### src/rtl/hash_light_pkg.sv
// hash_light_pkg
//   Shared types and constants for the light-hash streaming front end.
//   byte_t  : one message byte
//   block_t : four message bytes, element 0 is the first byte and sits in bits [31:24]
//   PAD_BYTE: marker byte appended directly after the final message byte
//   ctrl_state_e: controller states FILL / START / WAIT / OUT
//   pad_tail(): builds the closing block of a message that ends inside a block
package hash_light_pkg;

  typedef logic [7:0] byte_t;
  typedef byte_t [0:3] block_t;

  localparam byte_t PAD_BYTE = 8'h80;

  typedef enum logic [1:0] {
    FILL  = 2'd0,
    START = 2'd1,
    WAIT  = 2'd2,
    OUT   = 2'd3
  } ctrl_state_e;

  // Place the final byte at slot k, the pad marker at k+1 and zeros after it.
  function automatic block_t pad_tail(input block_t blk, input logic [1:0] k, input byte_t data);
    block_t res;
    res    = blk;
    res[k] = data;
    for (int j = 0; j < 4; j++) begin
      if (j == int'(k) + 1) begin
        res[j] = PAD_BYTE;
      end else if (j > int'(k) + 1) begin
        res[j] = 8'h00;
      end else begin
        res[j] = res[j];
      end
    end
    return res;
  endfunction

endpackage

### src/rtl/hash_byte_packer.sv
// hash_byte_packer
//   Collects accepted message bytes into a 4-byte block, inserts the tail
//   padding and tracks whether the current block is the last one of the
//   message or whether an extra all-padding block still has to follow.
// Ports
//   clk, rst_n   : clock, async active-low reset
//   accept       : a byte is taken this cycle (already qualified by the controller)
//   data, last   : the byte and its end-of-message flag
//   load_pad     : replace the block with the stand-alone pad block {80,00,00,00}
//   clr          : drop the partial block and both flags
//   blk          : current block contents (held stable while the core works on it)
//   idx          : next free slot in the block
//   blk_done     : the accepted byte closes the block (combinational)
//   pad_pending  : message ended exactly on a block boundary, pad block still owed
//   last_blk     : current block is the final block of the message
module hash_byte_packer
  import hash_light_pkg::*;
(
  input  logic       clk,
  input  logic       rst_n,
  input  logic       accept,
  input  byte_t      data,
  input  logic       last,
  input  logic       load_pad,
  input  logic       clr,
  output block_t     blk,
  output logic [1:0] idx,
  output logic       blk_done,
  output logic       pad_pending,
  output logic       last_blk
);

  block_t     buf_r;
  logic [1:0] idx_r;
  logic       pad_pending_r;
  logic       last_blk_r;

  assign blk         = buf_r;
  assign idx         = idx_r;
  assign pad_pending = pad_pending_r;
  assign last_blk    = last_blk_r;

  // A block closes on its fourth byte or on the message's final byte.
  assign blk_done = accept && (last || (idx_r == 2'd3));

  // Byte capture, tail padding and last/pad flag tracking
  always_ff @(posedge clk or negedge rst_n) begin
    if (!rst_n) begin
      buf_r         <= '0;
      idx_r         <= 2'd0;
      pad_pending_r <= 1'b0;
      last_blk_r    <= 1'b0;
    end else if (clr) begin
      idx_r         <= 2'd0;
      pad_pending_r <= 1'b0;
      last_blk_r    <= 1'b0;
    end else if (load_pad) begin
      buf_r         <= {PAD_BYTE, 8'h00, 8'h00, 8'h00};
      pad_pending_r <= 1'b0;
      last_blk_r    <= 1'b1;
    end else if (accept) begin
      if (last && (idx_r != 2'd3)) begin
        // Message ends inside the block: pad in place, this is the final block.
        buf_r      <= pad_tail(buf_r, idx_r, data);
        idx_r      <= 2'd0;
        last_blk_r <= 1'b1;
      end else begin
        // idx wraps 3 -> 0 when the block fills up.
        buf_r[idx_r]  <= data;
        idx_r         <= idx_r + 2'd1;
        pad_pending_r <= last && (idx_r == 2'd3);
      end
    end
  end

endmodule

### src/rtl/hash_stream_ctrl.sv
// hash_stream_ctrl
//   Initiator side of the light-hash start/done interface. Packs a byte stream
//   into padded 4-byte blocks, runs the external hash core once per block with
//   the previous digest as chaining value, and presents the final digest on a
//   valid/ready port. A core that stays silent for TIMEOUT_CYC cycles after a
//   start pulse aborts the message with a one-cycle err pulse.
// Parameters
//   IV0         : initial chaining value (byte 0 = IV0[31:24])
//   TIMEOUT_CYC : cycles after hc_start at which a missing hc_done aborts
// Ports
//   s_valid/s_ready/s_data/s_last : byte stream in
//   hc_start/hc_m/hc_iv           : block request to the core
//   hc_d/hc_done                  : core result
//   dig_valid/dig_ready/dig       : final digest out
//   busy                          : low only when idle in FILL with an empty block
//   err                           : one-cycle core timeout pulse
// Optional build macro HASH_STREAM_VERIFY_EN adds exp_dig (reference digest,
// sampled at the start of the last block) and match (final digest == exp_dig,
// valid alongside dig_valid).
module hash_stream_ctrl
  import hash_light_pkg::*;
#(
  parameter block_t IV0         = 32'h0123_4567,
  parameter int     TIMEOUT_CYC = 64
) (
  input  logic   clk,
  input  logic   rst_n,
  input  logic   s_valid,
  output logic   s_ready,
  input  byte_t  s_data,
  input  logic   s_last,
  output logic   hc_start,
  output block_t hc_m,
  output block_t hc_iv,
  input  block_t hc_d,
  input  logic   hc_done,
  output logic   dig_valid,
  input  logic   dig_ready,
  output block_t dig,
  output logic   busy,
  output logic   err
`ifdef HASH_STREAM_VERIFY_EN
  ,
  input  block_t exp_dig,
  output logic   match
`endif
);

  localparam int TW = $clog2(TIMEOUT_CYC + 1);
  localparam logic [TW-1:0] TIMER_ONE  = TW'(1);
  localparam logic [TW-1:0] TIMER_LAST = TW'(TIMEOUT_CYC - 1);

  ctrl_state_e state_r, next_state_s;

  block_t        chain_r;
  block_t        dig_r;
  logic [TW-1:0] timer_r;
  logic          s_ready_r, hc_start_r, dig_valid_r, err_r;

  logic          s_ready_nx_s, hc_start_nx_s, dig_valid_nx_s, err_nx_s;
  logic          done_s, timeout_s, handshake_s, load_pad_s, clr_s;
  logic          accept_s;

  block_t        blk_s;
  logic [1:0]    idx_s;
  logic          blk_done_s, pad_pending_s, last_blk_s;

  assign accept_s = s_valid && s_ready_r;

  hash_byte_packer u_packer (
    .clk         (clk),
    .rst_n       (rst_n),
    .accept      (accept_s),
    .data        (s_data),
    .last        (s_last),
    .load_pad    (load_pad_s),
    .clr         (clr_s),
    .blk         (blk_s),
    .idx         (idx_s),
    .blk_done    (blk_done_s),
    .pad_pending (pad_pending_s),
    .last_blk    (last_blk_s)
  );

  // State register
  always_ff @(posedge clk or negedge rst_n) begin
    if (!rst_n) begin
      state_r <= FILL;
    end else begin
      state_r <= next_state_s;
    end
  end

  // Next-state decode; hc_done only counts while waiting on the core
  always_comb begin
    next_state_s = state_r;
    done_s       = 1'b0;
    timeout_s    = 1'b0;
    handshake_s  = 1'b0;
    case (state_r)
      FILL: begin
        if (blk_done_s) begin
          next_state_s = START;
        end else begin
          next_state_s = FILL;
        end
      end
      START: begin
        next_state_s = WAIT;
      end
      WAIT: begin
        if (hc_done) begin
          done_s = 1'b1;
          if (last_blk_s) begin
            next_state_s = OUT;
          end else if (pad_pending_s) begin
            next_state_s = START;
          end else begin
            next_state_s = FILL;
          end
        end else if (timer_r == TIMER_LAST) begin
          timeout_s    = 1'b1;
          next_state_s = FILL;
        end else begin
          next_state_s = WAIT;
        end
      end
      OUT: begin
        // dig_valid is high for the whole of OUT, so dig_ready alone completes it.
        if (dig_ready) begin
          handshake_s  = 1'b1;
          next_state_s = FILL;
        end else begin
          next_state_s = OUT;
        end
      end
      default: begin
        next_state_s = FILL;
      end
    endcase
  end

  // Output decode; handshake outputs are registered from the next state
  always_comb begin
    load_pad_s     = done_s && !last_blk_s && pad_pending_s;
    clr_s          = timeout_s || handshake_s;
    s_ready_nx_s   = (next_state_s == FILL);
    hc_start_nx_s  = (next_state_s == START);
    dig_valid_nx_s = (next_state_s == OUT);
    err_nx_s       = timeout_s;
  end

  // Registered handshake / status outputs
  always_ff @(posedge clk or negedge rst_n) begin
    if (!rst_n) begin
      s_ready_r   <= 1'b0;
      hc_start_r  <= 1'b0;
      dig_valid_r <= 1'b0;
      err_r       <= 1'b0;
    end else begin
      s_ready_r   <= s_ready_nx_s;
      hc_start_r  <= hc_start_nx_s;
      dig_valid_r <= dig_valid_nx_s;
      err_r       <= err_nx_s;
    end
  end

  // Chaining value, core watchdog and final digest
  always_ff @(posedge clk or negedge rst_n) begin
    if (!rst_n) begin
      chain_r <= IV0;
      timer_r <= '0;
      dig_r   <= '0;
    end else begin
      // timer holds the number of cycles elapsed since the start pulse
      if (state_r == START) begin
        timer_r <= TIMER_ONE;
      end else if (state_r == WAIT) begin
        timer_r <= timer_r + TIMER_ONE;
      end else begin
        timer_r <= timer_r;
      end
      if (done_s) begin
        chain_r <= hc_d;
      end else if (clr_s) begin
        chain_r <= IV0;
      end else begin
        chain_r <= chain_r;
      end
      if (done_s && last_blk_s) begin
        dig_r <= hc_d;
      end else begin
        dig_r <= dig_r;
      end
    end
  end

`ifdef HASH_STREAM_VERIFY_EN
  block_t exp_r;
  logic   match_r;

  // Reference captured with the last block's start, compared as the digest lands
  always_ff @(posedge clk or negedge rst_n) begin
    if (!rst_n) begin
      exp_r   <= '0;
      match_r <= 1'b0;
    end else begin
      if ((state_r == START) && last_blk_s) begin
        exp_r <= exp_dig;
      end else begin
        exp_r <= exp_r;
      end
      if (done_s && last_blk_s) begin
        match_r <= (hc_d == exp_r);
      end else begin
        match_r <= match_r;
      end
    end
  end

  assign match = match_r;
`endif

  // Block and chaining value come straight from registers that only change
  // outside START/WAIT, which keeps them stable for the whole core pass.
  assign s_ready   = s_ready_r;
  assign hc_start  = hc_start_r;
  assign hc_m      = blk_s;
  assign hc_iv     = chain_r;
  assign dig_valid = dig_valid_r;
  assign dig       = dig_r;
  assign err       = err_r;
  assign busy      = !((state_r == FILL) && (idx_s == 2'd0));

endmodule

### config.mk
export PLATFORM = asap7
export DESIGN_NAME = hash_stream_ctrl
export DESIGN_NICKNAME = d
export VERILOG_FILES = /design/src/rtl/hash_light_pkg.sv /design/src/rtl/hash_byte_packer.sv /design/src/rtl/hash_stream_ctrl.sv
export SDC_FILE = /design/constraint.sdc
export NUM_CORES = 1
export LEC_CHECK = 0
export BUFFER_PORTS_ARGS = -buffer_cell BUFx2_ASAP7_75t_R
export CORE_MARGIN = 2.5
export CORE_UTILIZATION = 56
export CORNER = BC
export CTS_BUF_LIST = BUFx8_ASAP7_75t_R
export CTS_CLUSTER_SIZE = 8
export DETAILED_ROUTE_END_ITERATION = 12
export PLACE_DENSITY = 0.83
export SLEW_MARGIN = 20
export SYNTH_ARGS = -nofsm -noshare
export SYNTH_HDL_FRONTEND = slang
export SYNTH_SLANG_ARGS = --single-unit
### constraint.sdc
# times in ps, capacitances in fF
create_clock -name clk -period 295 [get_ports clk]
set_clock_uncertainty 15 [all_clocks]
set_input_delay 59 -clock clk [delete_from_list [all_inputs] [get_ports clk]]
set_output_delay 59 -clock clk [all_outputs]
set_load 5 [all_outputs]
# Word-level counts from Yosys, hierarchy flattened
# Cells that the tools add are included.
# W data, S select, Z words.
# word_totals
word_cells,116
reg_bits,113
# op_classes
n_eq_ne,13
reduce_logical,27
addsub,3
bitwise,2
n_mux,44
magnitude_cmp,6
# op_table
op,n
$mux W32,5
$mux W8,9
$eq A3 B32 Y1 const A,2
$gt A3 B32 Y1 const A,2
$bwmux W32,1
$eq A2 B32 Y1 const A,1
$gt A1 B32 Y1 const A,1
$gt A2 B32 Y1 const A,1
$logic_not A32 Y1,1
$mux W1,17
$demux W8 S2,1
$mux W2,8
$mux W7,2
$logic_and A1 B1 Y1,9
$eq A2 B2 Y1 const B,4
$pmux W2 S4,1
$reduce_and A2 Y1,4
$reduce_bool A2 Y1,4
$add A7 B1 Y7 const B,1
$eq A7 B6 Y1 const B,1
$logic_not A2 Y1,3
$reduce_bool A3 Y1,2
$eq A2 B1 Y1 const B,2
$add A2 B1 Y3 const B,1
other kinds (10),12

# Logic depth before layout (Yosys ltp)
# Gate-level depths: netlist of run 1.
# logic_depth
depth_word,11
ltp_mapped,7
mapped_depth_nobuf,6

# Hierarchy
# Synthesis of run 1 repeated with hierarchy kept, for this count alone.
# unflattened
cells_unflattened,524
hier_area_um2,77.595
# modules_own_cells
mod,cells_per_inst,area_per_inst_um2,instances
hash_stream_ctrl,337,50.024,1
hash_byte_packer,187,27.571,1

# Worst setup path before layout of run 1
# OpenSTA, ideal clock, no wires.
# synth_path
kind,reg2reg
start,register timer_r[1]
end,"register u_packer.buf_r, in the netlist u_packer.blk[24]"
path_stages_with_launch,8
setup_slack_ps,73.2
setup_time_ps,14.7
arrival_time_ps,192.0
period_less_slack_ps,221.8
path_cell_list,DFFASRHQNx1 BUFx6f OR5x1 NOR3x2 AO221x1 BUFx6f AO21x2 AO22x2
# synth_via
elab_chain_cells,7
# synth_rtl
element,line,source
"start, declared",hash_stream_ctrl.sv:57,logic [TW-1:0] timer_r;
"start signal, assigned",hash_stream_ctrl.sv:179,timer_r <= timer_r + TIMER_ONE;
"start signal, assigned",hash_stream_ctrl.sv:181,timer_r <= timer_r;
$eq A7 B6 Y1,hash_stream_ctrl.sv:121,end else if (timer_r == TIMER_LAST) begin
$mux W1,hash_stream_ctrl.sv:121,
$mux W1,hash_stream_ctrl.sv:112,if (hc_done) begin
$mux W1,hash_stream_ctrl.sv:100,case (state_r)
$logic_or A1 B1 Y1,hash_stream_ctrl.sv:146,clr_s = timeout_s || handshake_s;
$not A1 Y1 (no line),-,
$reduce_and A2 Y1 (no line),-,
"end signal, assigned",hash_byte_packer.sv:58,"buf_r <= {PAD_BYTE, 8'h00, 8'h00, 8'h00};"
"end signal, assigned",hash_byte_packer.sv:64,"buf_r <= pad_tail(buf_r, idx_r, data);"
"end signal, assigned by index",hash_byte_packer.sv:69,buf_r[idx_r] <= data;
"end, declared",hash_byte_packer.sv:33,block_t buf_r;
# No other way between the ends.
# A chain may end at the register's enable or synchronous reset.

# Final worst setup path of run 1
# layout_path
start,register state_r[0]
end,output port busy
# layout_via
elab_chain_cells,3
# layout_rtl
element,line,source
"start, declared",hash_stream_ctrl.sv:53,"ctrl_state_e state_r, next_state_s;"
"start signal, assigned",hash_stream_ctrl.sv:90,state_r <= next_state_s;
$logic_not A2 Y1,hash_stream_ctrl.sv:233,assign busy = !((state_r == FILL) && (idx_s == 2'd0));
$logic_and A1 B1 Y1,hash_stream_ctrl.sv:233,
$logic_not A1 Y1,hash_stream_ctrl.sv:233,
"end, declared",hash_stream_ctrl.sv:40,"output logic busy,"
# No other way between the ends.

==> results.ini, run 1 <==
[outcome]
outcome=finished, final reports clean

[sta]
worstMarginPinSlew_ps=104
final.setup.tns_ps=0
post-route-min-period_ps=264
finalSetupViolCount=0
hold_viol_final=0
period_share_pct=89.5
rsz0062_at_grt=no
drv_slew=0
max-slew-margin-rel_pct=67.6
timing.fmax_mhz=3790

[synth]
ys_types=36
synth_top_area_cell=DFFASRHQNx1
async_flop_share_pct=100
ys_seq_area_share_pct=57.2
synth_seq_cells=113
ys.flop_type=DFFASRHQNx1
synth_area_per_cell_um2=0.152
postSynthCellCount=493
synthTopCellsByArea=DFFASRHQNx1 57%, INVx1 7.8%, AO22x1 6.8%
yosys_warnings=1
synth_top_cell_area_share_pct=57.2
netlist_area_um2=74.8

[drt]
drt-total-wl_um=1810
wl_per_cell_um=2.12
vias_per_cell=6.48
ant_nets=0
vias=5513
drc=0
drt_iter0_markers=167
dr.pass1.iters=4

[global_route]
use_m2_pct=16.7
grt_max_degree=34
grt_pass1_vias=5003
m3_usage_pct=14.4
grt.total_usage_pct=7.93
grt_pass1_wl_um=2780
grt-busiest-layer=M2
grtUsagem4_pct=4.16
grt_overflow=0

[worst_setup_path]
crit_type=reg2out
crit_fanout=18
cp.required_ps=221
critPathLaunchType=flop
cp.arrival_ps=190
cp-end-kind=primary output

[floorplan]
die_y_um=16.6
initial_core_util_pct=57.4
die-area_um2=274
io_pins=147
rows=42
die_x_um=16.6
coreArea_um2=130

[clock_tree]
cts_resized=0
cts_num_sinks=113
cts_setup_buffers=0
cts_buffers=17
cts_tree=done
holdBufCountCts=0
insertion_delay_ps=46
path_clk_slew_ps=10
clock_path_buffers=2
cts.root.buffer_cell=BUFx8
htree_levels=4

[job]
cap_violations=0

[cells_and_area]
drive_gt1_share_pct=28.8
fillers=620
num_antenna_cells=0
finish.utilization_pct=73.9
fin_nets=802
final_cell_area_um2=96.4
area_growth_syn_to_layout_pct=28.8

[pwr]
ir_drop_mv=11.2
leakagePower_nw=41.3
pwr_density_cell_nw_per_um2=32600

[placed_design]
gp_congestion=0.532
dp_hpwl_um=1390
placed_area_um2=91.9
port_buffers=146

[min_path]
hp-class=in2async

synthesized netlist by cell type, types with 8 or more instances:
library cell  instances
AND3x1               10
AO21x1               45
AO22x1               39
AO22x2                9
AOI22x1              13
BUFx2                19
DFFASRHQNx1         113
INVx1               133
NAND2x1               9
NOR2x1               37
OAI21x1               8
path summary, 6_finish.rpt:
kind	to	depth (start not counted)	slack (ps)	start
max reg2reg	hc_iv[30]	5	41	timer_r[0]
min in group clk	hc_iv[8]	3	11	hc_d[8]
min	dig[4]	1	8	rst_n
max in group asynchronous	hc_iv[24]	2	168	rst_n
min reg2reg	hc_iv[8]	1	26	hc_iv[8]
max	busy	5	31	state_r[0]
power by group:
| part | switching [mW] | leakage [nW] | internal [mW] | total (mW) |
|---|---|---|---|---|
| sequential | 0.163 | 12.7 | 0.909 | 1.07 |
| combinational | 0.922 | 24.8 | 0.574 | 1.50 |
| clock | 0.218 | 3.75 | 0.357 | 0.576 |
| total | 1.30 | 41.3 | 1.84 | 3.14 |
worst max-delay path: stages, from the launching register on:
cell and delay, ps:
DFFASRHQNx1 49, BUFx3 30, AND2x2 19, AND3x1 18, INVx1 6, BUFx2 19
metrics by stage:
step	total power [mW]	instances	hold slack, ps	setup WS, ps
2_1_floorplan	2.20	605	18.2	73.2
6_report	3.14	851	8.49	30.9
4_1_cts	3.16	851	9.53	29.8
3_3_place_gp	2.56	821	25.1	49.4
5_1_grt	3.25	851	8.93	23.8
3_5_place_dp	2.58	821	25.1	45.9
registers in the layout, summed over array words and instances, names as in the netlist:
signal,cells
hc_iv,32
u_packer.idx,2
dig_valid,1
hc_start,1
timer_r,7
u_packer.pad_pending,1
s_ready,1
state_r,2
u_packer.blk,32
u_packer.last_blk,1
err,1
dig,32
placed cells by master, fill, tap and decap left out:
cell / Yosys / routed
AND2x2: 7 / 7
AND3x1: 10 / 10
AND3x2: 1 / 1
AND4x2: 3 / 3
AO21x1: 45 / 45
AO21x2: 2 / 2
AO221x1: 1 / 1
AO222x2: 1 / 1
AO22x1: 39 / 39
AO22x2: 9 / 9
AO32x1: 7 / 7
AOI211x1: 1 / 1
AOI21x1: 2 / 2
AOI221x1: 1 / 1
AOI22x1: 13 / 13
BUFx2: 19 / 146
BUFx3: 1 / 6
BUFx6f: 3 / 4
BUFx8: 0 / 23
DFFASRHQNx1: 113 / 113
INVx1: 133 / 136
INVx2: 0 / 2
INVx4: 1 / 3
NAND2x1: 9 / 9
NOR2x1: 37 / 37
NOR3x2: 1 / 1
OA211x2: 3 / 3
OA21x2: 4 / 4
OAI21x1: 8 / 8
OR2x6: 1 / 1
OR3x1: 7 / 7
OR3x4: 1 / 1
OR4x1: 2 / 2
OR4x2: 3 / 3
OR5x1: 2 / 2
TIEHIx1: 1 / 113
XNOR2x2: 1 / 1
area by class of cell:
cell class | instances | area [um2] | share of cell area [%]
tie | 113 | 4.94 | 5.13
tap | 84 | 2.45 | 2.54
clock inverter | 7 | 0.423 | 0.439
multi-input combinational | 221 | 24.0 | 24.9
inverter | 134 | 5.90 | 6.13
timing repair buffer | 156 | 11.8 | 12.2
clock buffer | 23 | 4.02 | 4.18
sequential | 113 | 42.8 | 44.5
cell families (layout without fill, tap and decap cells):
logic type | Yosys count | after routing | share of synthesized area, %
and+or+nand+nor | 84 | 84 | 10.6
other | 1 | 113 | 0.0584
DFF | 113 | 113 | 57.2
AOI/OAI and AO/OA | 136 | 136 | 21.3
xor gates and xnor gates | 1 | 1 | 0.214
buffers and inverters | 158 | 320 | 10.6
routing by layer:
layer	routed length (um)	vias to the layer above
M2	613	2960
M5	127	0
M4	248	100
M3	815	448
M7	0	-
M1	-	2005
M6	0	0
(Power assumes the default switching activity.)
==> inputs of run 2 (changes only) <==
--- a/config.mk
+++ b/config.mk
@@ -7,12 +7,13 @@
 export LEC_CHECK = 0
 export BUFFER_PORTS_ARGS = -buffer_cell BUFx2_ASAP7_75t_R
 export CORE_MARGIN = 2.5
-export CORE_UTILIZATION = 56
+export CORE_UTILIZATION = 54
 export CORNER = BC
-export CTS_BUF_LIST = BUFx8_ASAP7_75t_R
+export CTS_BUF_LIST = BUFx16f_ASAP7_75t_R
 export CTS_CLUSTER_SIZE = 8
 export DETAILED_ROUTE_END_ITERATION = 12
-export PLACE_DENSITY = 0.83
+export MAX_ROUTING_LAYER = M5
+export PLACE_DENSITY = 0.8
 export SLEW_MARGIN = 20
 export SYNTH_ARGS = -nofsm -noshare
 export SYNTH_HDL_FRONTEND = slang
==> results.ini, run 2 (synthesis gave the netlist of run 1 again) <==
[global_route]
grt_pass1_vias=4939
grt_max_degree=72
grt_pass1_wl_um=2750
grt.total_usage_pct=10.1
grt_overflow=0

[floorplan]
die-area_um2=281
die_y_um=16.8
coreArea_um2=133
initial_core_util_pct=56.3
die_x_um=16.8
io_pins=147
rows=42

[clock_tree]
cts.root.buffer_cell=BUFx16f
clock_path_buffers=2
cts_resized=0
holdBufCountCts=0
cts_buffers=17
cts_tree=done
insertion_delay_ps=47
path_clk_slew_ps=8
htree_levels=4
cts_num_sinks=113
cts_setup_buffers=0

[pwr]
leakagePower_nw=43.1
pwr_density_cell_nw_per_um2=34500
totalPowerFinal_mw=3.38
ir_drop_mv=12.5

[outcome]
outcome=finished, final reports clean

[sta]
drv_slew=0
timing.fmax_mhz=3790
worstMarginPinSlew_ps=169
rsz0062_at_grt=no
final.setup.tns_ps=0
finalSetupViolCount=0
period_share_pct=89.4
post-route-min-period_ps=264
hold_viol_final=0
max-slew-margin-rel_pct=47.3

[worst_setup_path]
cp.required_ps=221
cp-end-kind=primary output
cp.arrival_ps=190
crit_fanout=18
crit_type=reg2out
critPathLaunchType=flop

[drt]
dr.pass1.iters=3
highest_layer=M5
vias_per_cell=6.45
routed-wl-m4_um=252
wl_per_cell_um=2.11
drt_iter0_markers=145
drc=0
wl_m3_um=803
vias=5473
m2Wirelength_um=634
drt-total-wl_um=1790
ant_nets=0

[cells_and_area]
num_antenna_cells=0
finish.utilization_pct=73.6
layout.area.seq_um2=42.8
fillers=657
fin_nets=799
multiInputGateArea_um2=24.0
drive_gt1_share_pct=28.4
final_common_cell=BUFx2
final_cell_area_um2=97.8
area_growth_syn_to_layout_pct=30.6
layout_common_cells=146 x BUFx2, 138 x INVx1, 113 x DFFASRHQNx1, 113 x TIEHIx1, 45 x AO21x1

[placed_design]
dp_hpwl_um=1360
gp_congestion=0.602
port_buffers=146
placed_area_um2=91.5

[job]
cap_violations=0

[min_path]
hp-class=in2async

==> run 2: cell count changes in the layout (fill, tap and decap cells not counted), sizes merged <==
cell and delta:
BUF -9, INV +7
==> run 2: report_power, final <==
group	switching [mW]	internal [mW]	total, mW
Clock	0.273	0.538	0.811
Sequential	0.163	0.913	1.08
Combinational	0.917	0.572	1.49
Total	1.35	2.02	3.38
==> run 2: area by class of cell <==
cell class | instances | area share [%]
Clock inverter | 14 | 0.790
Sequential cell | 113 | 43.8
Clock buffer | 17 | 5.58
Tie cell | 113 | 5.06
Multi-Input combinational cell | 221 | 24.6
Inverter | 134 | 6.04
Timing Repair Buffer | 153 | 11.6
Tap cell | 84 | 2.51
==> run 2: path summary, 6_finish.rpt <==
| path | startpoint | endpoint | slack (ps) | depth (start not counted) |
|---|---|---|---|---|
| max | state_r[0] | busy | 31 | 5 |
| max in group asynchronous | rst_n | hc_iv[16] | 169 | 2 |
| min in group clk | hc_d[14] | hc_iv[14] | 10 | 3 |
| min | rst_n | dig[11] | 5 | 2 |
| max reg2reg | timer_r[0] | hc_iv[7] | 41 | 5 |
| min reg2reg | hc_iv[6] | hc_iv[6] | 26 | 1 |
==> run 2: per-stage QoR <==
| stage | setup WS [ps] | hold slack, ps | std cells |
|---|---|---|---|
| 2_1_floorplan | 73.2 | 18.2 | 605 |
| 3_3_place_gp | 53.4 | 25.3 | 818 |
| 3_5_place_dp | 49.4 | 25.2 | 818 |
| 5_1_grt | 26.1 | 9.16 | 849 |
| 4_1_cts | 30.7 | 9.87 | 849 |
| 6_report | 31.4 | 4.65 | 849 |
==> run 2: critical path, stage by stage (launching register included) <==
cell	delay [ps]
DFFASRHQNx1	49
BUFx3	29
AND2x2	19
AND3x1	18
INVx1	6
BUFx2	19
==> run 2: metal layers <==
metal	vias to the layer above	global-route usage, %
M1	2000	-
M2	2976	17.2
M3	409	14.0
M4	88	4.17
M5	0	2.77
M6	0	-
M7	-	-
==> inputs of run 3 (changes only) <==
--- a/config.mk
+++ b/config.mk
@@ -6,7 +6,7 @@
 export NUM_CORES = 1
 export LEC_CHECK = 0
 export BUFFER_PORTS_ARGS = -buffer_cell BUFx2_ASAP7_75t_R
-export CORE_MARGIN = 2.5
+export CORE_MARGIN = 0.5
 export CORE_UTILIZATION = 54
 export CORNER = BC
 export CTS_BUF_LIST = BUFx16f_ASAP7_75t_R
==> results.ini, run 3 (synthesis gave the netlist of run 1 again) <==
[clock_tree]
cts.root.buffer_cell=BUFx16f
cts_resized=0
clock_path_buffers=2
path_clk_slew_ps=8
cts_tree=done
cts_setup_buffers=0
holdBufCountCts=0
cts_num_sinks=113
htree_levels=4
cts_buffers=17
insertion_delay_ps=47

[placed_design]
dp_hpwl_um=1080
preCtsSetupSlack_ps=45.7
port_buffers=146
gp_congestion=0.611
placed_area_um2=92.0

[worst_setup_path]
cp-end-kind=primary output
crit_fanout=18
cp.arrival_ps=191
crit_type=reg2out
critPathLaunchType=flop
cp.required_ps=221

[cells_and_area]
fillers=629
drive_gt1_share_pct=28.9
layout_common_cells=146 x BUFx2, 135 x INVx1, 113 x DFFASRHQNx1, 113 x TIEHIx1, 45 x AO21x1
layout.area.seq_um2=42.8
num_antenna_cells=0
area_growth_syn_to_layout_pct=31.6
final_cell_area_um2=98.5
multiInputGateArea_um2=24.0
fin_nets=800
final_common_cell=BUFx2
finish.utilization_pct=72.4

[sta]
rsz0062_at_grt=no
worstMarginPinSlew_ps=145
final.setup.tns_ps=0
hold_viol_final=0
timing.fmax_mhz=3780
drv_slew=0
period_share_pct=89.8
fin_ws_ps=30.1
post-route-min-period_ps=265
max-slew-margin-rel_pct=54.7
finalSetupViolCount=0

[outcome]
outcome=finished, final reports clean

[drt]
wl_per_cell_um=1.76
drt_iter0_markers=103
ant_nets=0
dr.pass1.iters=4
drt-total-wl_um=1500
vias_per_cell=6.40
drc=0
vias=5456

[floorplan]
coreArea_um2=136
io_pins=147
die_x_um=12.8
rows=43
initial_core_util_pct=55.0
die-area_um2=163
die_y_um=12.8

[job]
cap_violations=0

[pwr]
pwr_density_cell_nw_per_um2=34400
leakagePower_nw=43.8
ir_drop_mv=14.5
totalPowerFinal_mw=3.39

[global_route]
grt_max_degree=76
grt.total_usage_pct=15.2
grt_pass1_wl_um=2430
grt_overflow=0
grt_pass1_vias=5047

[min_path]
hp-class=in2async

[run 3: cell count changes in the layout (fill, tap and decap cells not counted)]
| cell | change |
|---|---|
| INVx3 | +2 |
| BUFx24 | +1 |
| INVx2 | -1 |
| INVx4 | +3 |
| INVx1 | -3 |
[run 3: through the flow]
| step | hold slack, ps | std cells |
|---|---|---|
| detailed placement | 25.5 | 821 |
| global placement | 25.4 | 821 |
| global route | 5.67 | 853 |
| CTS | 5.92 | 853 |
| finish | 5.88 | 853 |
| floorplan | 18.2 | 605 |
[run 3: path summary, 6_finish.rpt]
check	from	to	slack [ps]	depth (start not counted)
setup / recovery	state_r[0]	busy	30	5
hold / removal	rst_n	dig[4]	6	1
setup reg to reg	timer_r[0]	hc_iv[13]	37	5
hold reg to reg	hc_iv[10]	hc_iv[10]	26	1
max in group asynchronous	rst_n	hc_iv[0]	142	2
min in group clk	hc_d[10]	hc_iv[10]	11	3
[run 3: layer usage]
metal | wire, um | global-route usage (%) | share of wire, % | up-vias
M2 | 522 | 27.7 | 35 | 2918
M4 | 206 | 4.63 | 14 | 95
M1 | - | - | - | 2003
M7 | 0 | - | 0 | -
M5 | 61 | 3.96 | 4.1 | 0
M3 | 708 | 21.8 | 47 | 440
M6 | 0 | - | 0 | 0
[run 3: worst max-delay path, stage by stage (launching register included)]
cell and delay, ps:
DFFASRHQNx1 49, BUFx3 30, AND2x2 19, AND3x1 18
INVx1 6, BUFx2 19
[run 3: cell type report]
type                       count  area share (%)
tap                           86            2.55
multi-input combinational    221            24.4
tie                          113            5.02
clock inverter                15            1.01
sequential                   113            43.5
clock buffer                  17            5.54
timing repair buffer         154            12.0
inverter                     134            6.00
[run 3: report_power, final]
group | switching (mW) | total, mW | internal, mW
sequential | 0.161 | 1.07 | 0.912
clock | 0.289 | 0.833 | 0.544
combinational | 0.906 | 1.48 | 0.575
